**src/rtl/ad9516_sync_pulse_gen.sv**
```systemverilog
`timescale 1ns/1ps
// Turns a one-cycle request into a delayed pulse of programmable width, then an idle hold-off.
// Typical use: driving the AD9516 SYNC pin. Offers busy/done status, retrigger-drop and abort.
module ad9516_sync_pulse_gen #(
    parameter int CNT_W     = 16,
    parameter int MIN_WIDTH = 4,
    parameter int HOLDOFF   = 8,
    parameter bit OUT_POL   = 1'b0
) (
    input  logic             clk,
    input  logic             rst_n,
    input  logic             trig_in,
    input  logic [CNT_W-1:0] delay_cfg,
    input  logic [CNT_W-1:0] width_cfg,
    input  logic             abort,
    output logic             pulse_out,
    output logic             busy,
    output logic             done,
    output logic             trig_drop
);

    // A single down-counter serves every phase, so it must also hold HOLDOFF-1.
    localparam int HO_W = (HOLDOFF > 1) ? $clog2(HOLDOFF) : 1;
    localparam int CW   = (CNT_W > HO_W) ? CNT_W : HO_W;

    localparam logic [CW-1:0]    HOLD_LOAD = CW'((HOLDOFF > 0) ? HOLDOFF - 1 : 0);
    localparam logic [CW-1:0]    ONE_CW    = CW'(1);
    localparam logic [CNT_W-1:0] ONE_C     = CNT_W'(1);
    localparam logic [CNT_W-1:0] MIN_W     = CNT_W'(MIN_WIDTH);

    typedef enum logic [1:0] {
        S_IDLE,
        S_DELAY,
        S_ACTIVE,
        S_HOLD
    } state_t;

    state_t           state, state_n;
    logic [CW-1:0]    cnt, cnt_n;
    logic [CNT_W-1:0] w_lat, w_n;
    logic             pulse_n, busy_n, done_n, drop_n;

    logic [CNT_W-1:0] w_clamp;
    logic [CNT_W-1:0] w_clamp_m1;
    logic [CNT_W-1:0] d_m1;
    logic [CNT_W-1:0] w_lat_m1;

    assign w_clamp    = (width_cfg < MIN_W) ? MIN_W : width_cfg;
    assign w_clamp_m1 = w_clamp - ONE_C;
    assign d_m1       = delay_cfg - ONE_C;
    assign w_lat_m1   = w_lat - ONE_C;

    always_comb begin
        // NOTE: every signal driven here gets a default first, so no path leaves one unassigned and no latch is inferred.
        state_n = state;
        cnt_n   = cnt;
        w_n     = w_lat;
        done_n  = 1'b0;
        drop_n  = trig_in & busy;

        unique case (state)
            S_IDLE: begin
                if (trig_in) begin
                    w_n = w_clamp;
                    if (delay_cfg == '0) begin
                        state_n = S_ACTIVE;
                        cnt_n   = CW'(w_clamp_m1);
                    end else begin
                        state_n = S_DELAY;
                        cnt_n   = CW'(d_m1);
                    end
                end
            end
            S_DELAY: begin
                if (cnt == '0) begin
                    state_n = S_ACTIVE;
                    cnt_n   = CW'(w_lat_m1);
                end else begin
                    cnt_n = cnt - ONE_CW;
                end
            end
            S_ACTIVE: begin
                if (cnt == '0) begin
                    if (HOLDOFF > 0) begin
                        state_n = S_HOLD;
                        cnt_n   = HOLD_LOAD;
                    end else begin
                        state_n = S_IDLE;
                        done_n  = 1'b1;
                    end
                end else begin
                    cnt_n = cnt - ONE_CW;
                end
            end
            S_HOLD: begin
                if (cnt == '0) begin
                    state_n = S_IDLE;
                    done_n  = 1'b1;
                end else begin
                    cnt_n = cnt - ONE_CW;
                end
            end
            default: state_n = S_IDLE;
        endcase

        // Abort beats everything, including a trigger arriving in the same cycle.
        if (abort) begin
            state_n = S_IDLE;
            cnt_n   = '0;
            w_n     = '0;
            done_n  = 1'b0;
            drop_n  = 1'b0;
        end

        busy_n  = (state_n != S_IDLE);
        pulse_n = (state_n == S_ACTIVE) ? OUT_POL : ~OUT_POL;
    end

    always_ff @(posedge clk or negedge rst_n) begin
        if (!rst_n) begin
            state     <= S_IDLE;
            cnt       <= '0;
            w_lat     <= '0;
            pulse_out <= ~OUT_POL;
            busy      <= 1'b0;
            done      <= 1'b0;
            trig_drop <= 1'b0;
        end else begin
            // NOTE: non-blocking assignments here so all registers update together from pre-edge values.
            state     <= state_n;
            cnt       <= cnt_n;
            w_lat     <= w_n;
            pulse_out <= pulse_n;
            busy      <= busy_n;
            done      <= done_n;
            trig_drop <= drop_n;
        end
    end

endmodule

```
**config.mk**
```make
export PLATFORM = asap7
export DESIGN_NAME = ad9516_sync_pulse_gen
export DESIGN_NICKNAME = d
export VERILOG_FILES = /design/src/rtl/ad9516_sync_pulse_gen.sv
export SDC_FILE = /design/constraint.sdc
export NUM_CORES = 1
export LEC_CHECK = 0
export ABC_AREA = 1
export BUFFER_PORTS_ARGS = -buffer_cell BUFx2_ASAP7_75t_R
export CORE_AREA = 1 1 12 12.2
export CORNER = TC
export CTS_BUF_LIST = BUFx16f_ASAP7_75t_R
export DETAILED_ROUTE_END_ITERATION = 8
export DIE_AREA = 0 0 13 13.2
export HOLD_SLACK_MARGIN = 2.0
export PLACE_DENSITY = 0.67
export RECOVER_POWER = 25
export SYNTH_ARGS = -nofsm -noshare
export SYNTH_HDL_FRONTEND = slang
export SYNTH_SLANG_ARGS = --single-unit
```
**constraint.sdc**
```tcl
# times in ps, capacitances in fF
create_clock -name clk -period 670 [get_ports clk]
set_clock_uncertainty 10 [all_clocks]
set_input_delay 33.5 -clock clk [delete_from_list [all_inputs] [get_ports clk]]
set_output_delay 33.5 -clock clk [all_outputs]
set_load 1 [all_outputs]
```
==> results of run 1 <==
cell usage in the layout, fill, tap and decap left out, types with 5 or more instances in the layout:
cell type / instances
AND2x2: 13
AND3x1: 5
AO21x1: 7
AO22x1: 16
AOI21x1: 24
BUFx16f: 5
BUFx2: 39
DFFASRHQNx1: 38
INVx1: 75
INVx2: 5
NAND2x1: 56
NAND2x2: 8
NAND3x1: 5
NOR2x1: 51
NOR3x1: 5
OA21x2: 8
OAI21x1: 49
OR2x2: 5
TIEHIx1: 38
XOR2x2: 22
worst reg2reg max path, stage delays in order (launching register included):
cell,delay (ps)
DFFASRHQNx1,83
NAND2x2,30
NOR2x2,23
NAND3x2,30
NOR3x2,23
AND3x1,41
AO21x2,62
NOR2x2,41
INVx4,30
OAI21x1,23
routing by layer:
metal / vias to the layer above / global-route usage (%) / share of wire (%) / wire length, um
M7: - / 0 / 0 / 0
M6: 0 / 0 / 0 / 0
M5: 0 / 1.82 / 2.0 / 20
M4: 25 / 1.82 / 6.6 / 66
M3: 147 / 15.8 / 51 / 518
M2: 1976 / 17.9 / 40 / 402
M1: 1462 / - / - / -
sequential cells by signal, indices dropped and copies added, names as in the netlist:
register   count
done           1
busy           1
pulse_out      1
w_lat         16
state          2
trig_drop      1
cnt           16
kinds of logic after synthesis:
kind of cell	count (synthesis)	synth area share, %
AO/OA/AOI/OAI	114	25.8
XOR/XNOR	25	7.63
adder cells (fa/ha/maj)	1	0.250
buffers and inverters	91	9.05
flip-flops	38	27.4
other	1	0.0833
AND/OR/NAND/NOR	158	29.8
power by group through the flow:
stage	Sequential, W	Clock (W)	Combinational [W]
after floorplan	0.0000616	0	0.0000881
after global placement	0.0000627	0	0.000100
after detailed placement	0.0000629	0	0.000100
after CTS	0.0000620	0.0000838	0.000101
after global routing	0.0000625	0.0000860	0.000106
final	0.0000620	0.0000830	0.000100
stage by stage:
step | util (%) | total power [W] | worst slack (ps) | hold WS [ps] | cell area [sq um]
6_report | 49.5 | 0.000245 | 251 | 4.34 | 60.1
5_1_grt | 49.5 | 0.000254 | 237 | 4.16 | 60.1
4_1_cts | 49.5 | 0.000247 | 254 | 4.08 | 60.1
3_5_place_dp | 48.0 | 0.000163 | 251 | 48.6 | 58.3
3_3_place_gp | 48.0 | 0.000163 | 256 | 48.2 | 58.3
2_1_floorplan | - | 0.000150 | 311 | -3.17 | 54.1
worst max path at each step:
stage / end / depth (start not counted) / slack, ps / from
after CTS: cnt[11]$_DFFE_PN0P_ / 9 / 254 / cnt[0]$_DFFE_PN0P_
after global placement: cnt[11]$_DFFE_PN0P_ / 9 / 256 / cnt[0]$_DFFE_PN0P_
after floorplan: cnt[2]$_DFFE_PN0P_ / 11 / 311 / cnt[0]$_DFFE_PN0P_
after global routing: cnt[12]$_DFFE_PN0P_ / 9 / 237 / cnt[0]$_DFFE_PN0P_
final: cnt[12]$_DFFE_PN0P_ / 9 / 251 / cnt[0]$_DFFE_PN0P_
after detailed placement: cnt[11]$_DFFE_PN0P_ / 9 / 251 / cnt[0]$_DFFE_PN0P_
area by class of cell:
cell class,instances,share of cell area (%)
clock buffers,5,2.67
clock inverters,3,0.340
inverters,81,6.11
multi-input cells,298,55.4
flip-flops and latches,38,24.0
well taps,82,3.98
tie cells,38,2.77
repair buffers,39,4.73
==> results.yml, run 1 <==
status:
  outcome: "finished, final reports clean"
clock_network:
  cts_tree: "done"
  cts_resized: 0
  h-tree-depth: 2
  root_buffer: "BUFx16f"
  cts_hold_buf: 0
  path_clk_slew_ps: 12
  post-cts-setup-buffers: 0
  clock_tree.buffer_depth: 2
  clock_latency_ps: 41
  clkSinkCount: 38
  cts_inserted_buffers: 5
logic_synthesis:
  synth_most_common_cell: "INVx1"
  ys.flop_type: "DFFASRHQNx1"
  syn-cell-area_sq_um: 52.5
  ys_warn_count: 1
  synthTopCellsByArea: "DFFASRHQNx1 27%, OAI21x1 11%, NAND2x1 9.3%"
  synth_top_area_share_pct: 27.4
  ys_types: 36
  syn_avg_cell_area_sq_um: 0.123
  synth_seq_area_share_pct: 27.4
  synth_top_area_cell: "DFFASRHQNx1"
  async_flop_share_pct: 100
  synth-seq-cells: 38
  syn_inst: 428
  ys_top_cells_by_count: "75 x INVx1, 56 x NAND2x1, 51 x NOR2x1"
power:
  seqPwrFrac_pct: 25.3
  p_per_area_nw_per_um2: 4080
  ir_drop_uv: 1500
  switching_share_pct: 39.2
  p_int_w: 0.000149
  switching_power_w: 0.0000961
  p_comb_share_pct: 40.9
  p_leak_nw: 39.6
  power_frac_clock_pct: 33.8
worst_hold_path:
  hp-start: "trig_in"
  hold_end: "trig_drop$_DFF_PN0_"
  hold_depth: 2
  hold_path.class: "in2reg"
timing:
  hold_violations: 0
  maxSlewViolCount: 0
  max_freq_ghz: 2.39
  setup_viol: 0
  rsz0062_at_grt: "false"
  final.setup.tns_ps: 0
  post-route-min-period_ps: 419
  tightest_slew_ps: 175
  fin_crit_sh_pct: 62.5
  slew_headroom_pct: 45.2
placed_design:
  place_congestion: 0.562
  place_inst: 576
  io_buffer_count: 39
  hpwl_um: 852
worst_setup_path:
  worstSetupEndpointType: "register"
  start_kind: "register"
  r2r_start: "cnt[0]$_DFFE_PN0P_"
  r2r_end: "cnt[12]$_DFFE_PN0P_"
  crit_slowest_cell: "DFFASRHQNx1"
  reg2reg_slack_ps: 251
  crit_required_ps: 679
  worst_path_dominant_cell_family: "simple AND/OR/NAND/NOR gates"
  cp_slowest_stage_delay_ps: 83
  worst_path_most_repeated_cell: "NOR2x2"
  path_cells: "NAND2x2 > NOR2x2 > NAND3x2 > NOR3x2 > AND3x1 > AO21x2 > NOR2x2 > INVx4 > OAI21x1"
  cp_data_arrival_time_ps: 427
  critPathBufInv: 1
  rr_worst_depth: 9
  crit_type: "reg2reg"
  crit_fanout: 11
job:
  drv_cap: 0
grt:
  grt_start_max_net_pins: 39
  grt_pass1_vias: 3501
  grt_use_total_pct: 7.67
  grt_overflow: 0
  grt_pass1_wl_mm: 1.68
finish:
  layout.cells.non_filler: 584
  multi_input_area_sq_um: 33.3
  drive_gt1_share_pct: 24.3
  nets: 537
  seqCellArea_sq_um: 14.4
  fill_cells: 658
  n_antenna_cell: 0
  syn_to_final_growth_pct: 14.4
drt:
  drtAntennaViolNets: 0
  drt_wl_total_mm: 1.01
  drtPass1Iterations: 4
  drc: 0
  vias: 3610
  via_per_inst: 6.18
  post_drt_wl_per_cell_um: 1.72
  drt_iter0_markers: 75
floorplanning:
  ioPinCount: 40
  die_area_sq_um: 172
  start_util_pct: 43.3
  num_rows: 41
  die_h_um: 13.2
  die_w_um: 13
  coreArea_sq_um: 121
No activity file was read; power rests on OpenSTA's default activity.
==> run 2, diff against run 1 <==
Settings changed: PLACE_DENSITY 0.67 to 0.69.
Clock period 670 ps to 370 ps, I/O delays scaled along.
==> run 2 against run 1 <==
Die area is the same. Power grew 86%. Fmax grew 18%. Setup slack lost 240 ps. Hold slack gained 2.4 ps. Critical path type unchanged. Highest routed layer unchanged. Global-route usage grew 0.27 points. Largest power group unchanged. Clock-buffer cell count is the same. First-iteration DRC count shrank 51%.
==> results.yml, run 2 (same netlist as run 1, synthesis figures left out) <==
placed_design:
  io_buffer_count: 39
  place_inst: 589
  place_congestion: 0.608
  hpwl_um: 892
finish:
  syn_to_final_growth_pct: 19.3
  drive_gt1_share_pct: 28.9
  n_antenna_cell: 0
  nets: 568
  layout.cells.non_filler: 615
  fill_cells: 639
  reg.largest.list: "cnt (16), w_lat (16), state (2)"
  mostFrequentLayoutCells: "75 x INVx1, 56 x NAND2x1, 55 x BUFx2, 50 x NOR2x1, 49 x OAI21x1"
  final_common_cell: "INVx1"
  final_core_util_pct: 51.6
timing:
  slew_headroom_pct: 46.2
  rsz0062_at_grt: "false"
  maxSlewViolCount: 0
  max_freq_ghz: 2.81
  hold_violations: 0
  final.setup.tns_ps: 0
  post-route-min-period_ps: 355
  tightest_slew_ps: 172
  fin_crit_sh_pct: 96.0
  setup_viol: 0
power:
  p_int_w: 0.000278
  seqPwrFrac_pct: 24.3
  p_per_area_nw_per_um2: 7280
  p_leak_nw: 43.0
  p_comb_share_pct: 42.8
  power_frac_clock_pct: 32.9
  switching_share_pct: 38.9
  switching_power_w: 0.000178
  ir_drop_uv: 3450
clock_network:
  root_buffer: "BUFx16f"
  cts_inserted_buffers: 5
  clkSinkCount: 38
  clock_latency_ps: 42
  cts_tree: "done"
  path_clk_slew_ps: 12
  clock_tree.buffer_depth: 2
  h-tree-depth: 2
worst_setup_path:
  crit_type: "reg2reg"
  worstSetupEndpointType: "register"
  cp_slowest_stage_delay_ps: 74
  reg2reg_slack_ps: 15
  crit_slowest_cell: "DFFASRHQNx1"
  cp_data_arrival_time_ps: 365
  worst_path_dominant_cell_family: "simple AND/OR/NAND/NOR gates"
  crit_fanout: 9
  start_kind: "register"
  crit_required_ps: 380
  critPathBufInv: 0
  path_cells: "NAND2x2 > NOR2x2 > NAND3x2 > NOR2x1 > NAND2x1 > NOR2x1 > NAND2x2 > AOI21x1 > OAI22x1 > AOI21x1 > OAI21x1"
grt:
  use_m3_pct: 16.2
  grt_util_m4_pct: 2.00
  grt_use_total_pct: 7.95
  grt_pass1_vias: 3641
  grt_pass1_wl_mm: 1.75
  busiest_layer: "M2"
  grt_start_max_net_pins: 39
  grt_overflow: 0
  use_m2_pct: 18.4
floorplanning:
  die_h_um: 13.2
  ioPinCount: 40
  die_w_um: 13
  num_rows: 41
  start_util_pct: 43.3
  die_area_sq_um: 172
  coreArea_sq_um: 121
drt:
  vias: 3767
  drtPass1Iterations: 4
  via_per_inst: 6.13
  post_drt_wl_per_cell_um: 1.72
  drc: 0
  drtAntennaViolNets: 0
  drt_iter0_markers: 37
  drt_wl_total_mm: 1.06
status:
  outcome: "finished, final reports clean"
job:
  drv_cap: 0
worst_hold_path:
  hold_path.class: "in2reg"
-- run 2: cell count changes in the layout (fill, tap and decap cells not counted) --
cell	change
INVx2	+1
INVx4	+1
NOR2x2	+1
BUFx2	+16
NOR2x1	-1
BUFx3	+15
INVx3	-2
-- run 2: what timing repair did --
action                                 in CTS  in global routing
hold buffers                               16                  0
gates resized for setup                     0                  1
setup buffers                               0                  2
setup endpoints to repair                   0                  1
endpoints found under the hold margin      23                  0
-- run 2: power by group through the flow --
stage	combinational [W]	clock [W]	sequential [W]
after global placement	0.000189	0	0.000112
after CTS	0.000194	0.000152	0.000111
after global routing	0.000205	0.000156	0.000112
after floorplan	0.000159	0	0.000112
after detailed placement	0.000190	0	0.000113
final	0.000195	0.000150	0.000111
-- run 2: metal layers --
metal  routed length, um  vias to the layer above
M1                     -                     1524
M5                    30                        0
M3                   544                      170
M2                   394                     2044
M4                    91                       29
M6                     0                        0
M7                     0                        -
-- run 2: area by class of cell --
cell class / instances / area [sq um] / area share (%)
clock buffer: 5 / 1.60 / 2.56
clock inverter: 3 / 0.204 / 0.326
inverter: 81 / 3.67 / 5.87
multi-input combinational: 298 / 33.4 / 53.3
sequential: 38 / 14.4 / 23.0
tap: 82 / 2.39 / 3.82
tie: 38 / 1.66 / 2.65
timing repair buffer: 70 / 5.32 / 8.50
-- run 2: worst paths after layout --
check,startpoint,to,cells after the start
setup / recovery,cnt[1]$_DFFE_PN0P_,cnt[11]$_DFFE_PN0P_,11
hold / removal,width_cfg[0],w_lat[0]$_DFFE_PN0P_,4
setup reg to reg,cnt[1]$_DFFE_PN0P_,cnt[11]$_DFFE_PN0P_,11
hold reg to reg,busy$_DFF_PN0_,trig_drop$_DFF_PN0_,2
max in group asynchronous,rst_n,pulse_out$_DFF_PN1_,2
min in group asynchronous,rst_n,w_lat[0]$_DFFE_PN0P_,2
-- run 2: worst register-to-register path: stages, from the launching register on --
cell	delay (ps)
DFFASRHQNx1	74
NAND2x2	25
NOR2x2	17
NAND3x2	27
NOR2x1	31
NAND2x1	22
NOR2x1	22
NAND2x2	31
AOI21x1	26
OAI22x1	22
AOI21x1	14
OAI21x1	14
-- run 2: through the flow --
step                      hold slack, ps  setup WS (ps)  area, sq um  power, W
after floorplan                    -18.2           11.2         54.1  0.000271
after global placement              33.5           17.7         59.4  0.000301
after detailed placement            34.2           9.26         59.4  0.000303
after CTS                           6.11           12.1         62.4  0.000457
after global routing                7.46          0.104         62.6  0.000473
final                               6.73           14.8         62.6  0.000456
==> run 3, diff against run 2 <==
Settings changed: CORE_AREA 1 1 12 12.2 to 1 1 10.9 11.1, DIE_AREA 0 0 13 13.2 to 0 0 11.9 12.1, PLACE_DENSITY 0.69 to 0.82, SKIP_CTS_REPAIR_TIMING set to 1.
==> run 3 against run 2 <==
Critical path depth is 1 higher. Clock power is 3% lower. Wire length is 1.6% lower. Flip-flop and latch count unchanged. Fmax grew 0.72%. Setup slack better by 2.5 ps. Critical path type unchanged.
==> results.yml, run 3 (same netlist as run 1, synthesis figures left out) <==
status:
  outcome: "finished, final reports clean"
worst_hold_path:
  hold_path.class: "in2reg"
finish:
  seqCellArea_sq_um: 14.4
  drive_gt1_share_pct: 28.9
  multi_input_area_sq_um: 33.3
  fin_area_sq_um: 62.5
  mostFrequentLayoutCells: "76 x INVx1, 57 x BUFx2, 56 x NAND2x1, 51 x NOR2x1, 49 x OAI21x1"
  syn_to_final_growth_pct: 19.1
  fill_cells: 505
  final_common_cell: "INVx1"
  reg.largest.list: "cnt (16), w_lat (16), state (2)"
  nets: 571
  n_antenna_cell: 0
power:
  ir_drop_uv: 3270
  switching_power_w: 0.000174
  p_int_w: 0.000278
  p_comb_share_pct: 43.4
  power_frac_clock_pct: 32.1
  switching_share_pct: 38.5
  p_leak_nw: 43.2
  seqPwrFrac_pct: 24.5
  p_per_area_nw_per_um2: 7230
clock_network:
  root_buffer: "BUFx16f"
  cts_inserted_buffers: 5
  clkSinkCount: 38
  cts_tree: "done"
  clock_latency_ps: 41
  clock_tree.buffer_depth: 2
  h-tree-depth: 2
  path_clk_slew_ps: 11
timing:
  maxSlewViolCount: 0
  final.setup.tns_ps: 0
  rsz0062_at_grt: "false"
  fin_crit_sh_pct: 95.3
  hold_violations: 0
  setup_viol: 0
  slew_headroom_pct: 70.7
  max_freq_ghz: 2.84
  tightest_slew_ps: 93.7
  post-route-min-period_ps: 353
  finalWorstSetupSlack_ps: 17.3
job:
  drv_cap: 0
drt:
  drtAntennaViolNets: 0
  drt_iter0_markers: 47
  route.m4.wl_um: 121
  vias: 3891
  drt_wl_total_mm: 1.04
  via_per_inst: 6.38
  drtPass1Iterations: 3
  post_drt_wl_per_cell_um: 1.71
  route.m3.wl_um: 550
  drc: 0
  m2_length_um: 349
floorplanning:
  coreArea_sq_um: 98.2
  die_area_sq_um: 144
  num_rows: 37
  ioPinCount: 40
  start_util_pct: 53.5
  die_w_um: 11.9
  die_h_um: 12.1
worst_setup_path:
  crit_fanout: 4
  crit_required_ps: 382
  worstSetupEndpointType: "register"
  crit_type: "reg2reg"
  start_kind: "register"
  cp_data_arrival_time_ps: 364
grt:
  grt_pass1_vias: 3690
  grt_use_total_pct: 9.45
  grt_overflow: 0
  grt_start_max_net_pins: 22
  grt_pass1_wl_mm: 1.73
placed_design:
  hpwl_um: 871
  place_congestion: 0.610
  pre_cts_slack_ps: 14.3
  dpl_cell_area_sq_um: 59.3
  io_buffer_count: 39
==> run 3: through the flow <==
stage          hold WS (ps)  instances  utilization (%)  power, W
6_report               7.72        610             63.7  0.000452
5_1_grt                7.40        610             63.7  0.000468
4_1_cts               -16.8        590             62.2  0.000449
3_5_place_dp           27.3        582             60.4  0.000303
3_3_place_gp           27.0        582             60.4  0.000301
2_1_floorplan         -18.2        465                -  0.000271
==> run 3: path summary, 6_finish.rpt <==
kind                                      start               endpoint  slack, ps  cells past startpoint
max                        w_lat[0]$_DFFE_PN0P_    cnt[15]$_DFFE_PN0P_         17                     12
min                                       abort     state[0]$_DFF_PN0_          8                      3
max reg2reg                w_lat[0]$_DFFE_PN0P_    cnt[15]$_DFFE_PN0P_         17                     12
min reg2reg                      busy$_DFF_PN0_    trig_drop$_DFF_PN0_         56                      2
max in group asynchronous                 rst_n         busy$_DFF_PN0_        267                      4
min in group asynchronous                 rst_n  w_lat[12]$_DFFE_PN0P_         10                      3
==> run 3: final cells by class <==
| type | instances | share of cell area, % |
|---|---|---|
| multi-input cells | 298 | 53.3 |
| clock buffers | 5 | 2.56 |
| repair buffers | 73 | 8.88 |
| flip-flops and latches | 38 | 23.0 |
| well taps | 74 | 3.45 |
| tie cells | 38 | 2.66 |
| clock inverters | 3 | 0.256 |
| inverters | 81 | 5.88 |
==> run 3: routing by layer <==
layer  track usage [%]  share of wire [%]
M7                   0                  0
M6                   0                  0
M5                2.22                2.1
M4                2.39                 12
M3                20.0                 53
M2                21.3                 33
==> run 3: power groups by stage <==
stage	logic [W]	clock network (W)	registers, W
2_1_floorplan	0.000159	0	0.000112
3_3_place_gp	0.000189	0	0.000112
3_5_place_dp	0.000191	0	0.000112
4_1_cts	0.000192	0.000146	0.000111
5_1_grt	0.000206	0.000150	0.000112
6_report	0.000196	0.000145	0.000111
==> run 3: worst max-delay path: stages (launching register included) <==
cell	delay, ps
DFFASRHQNx1	71
NAND2x2	28
NOR2x1	27
NAND2x2	26
NOR3x1	25
NAND3x1	24
NOR2x1	16
NAND2x1	22
NOR2x1	19
AND2x2	24
OAI21x1	13
OAI21x1	12
NAND2x1	14
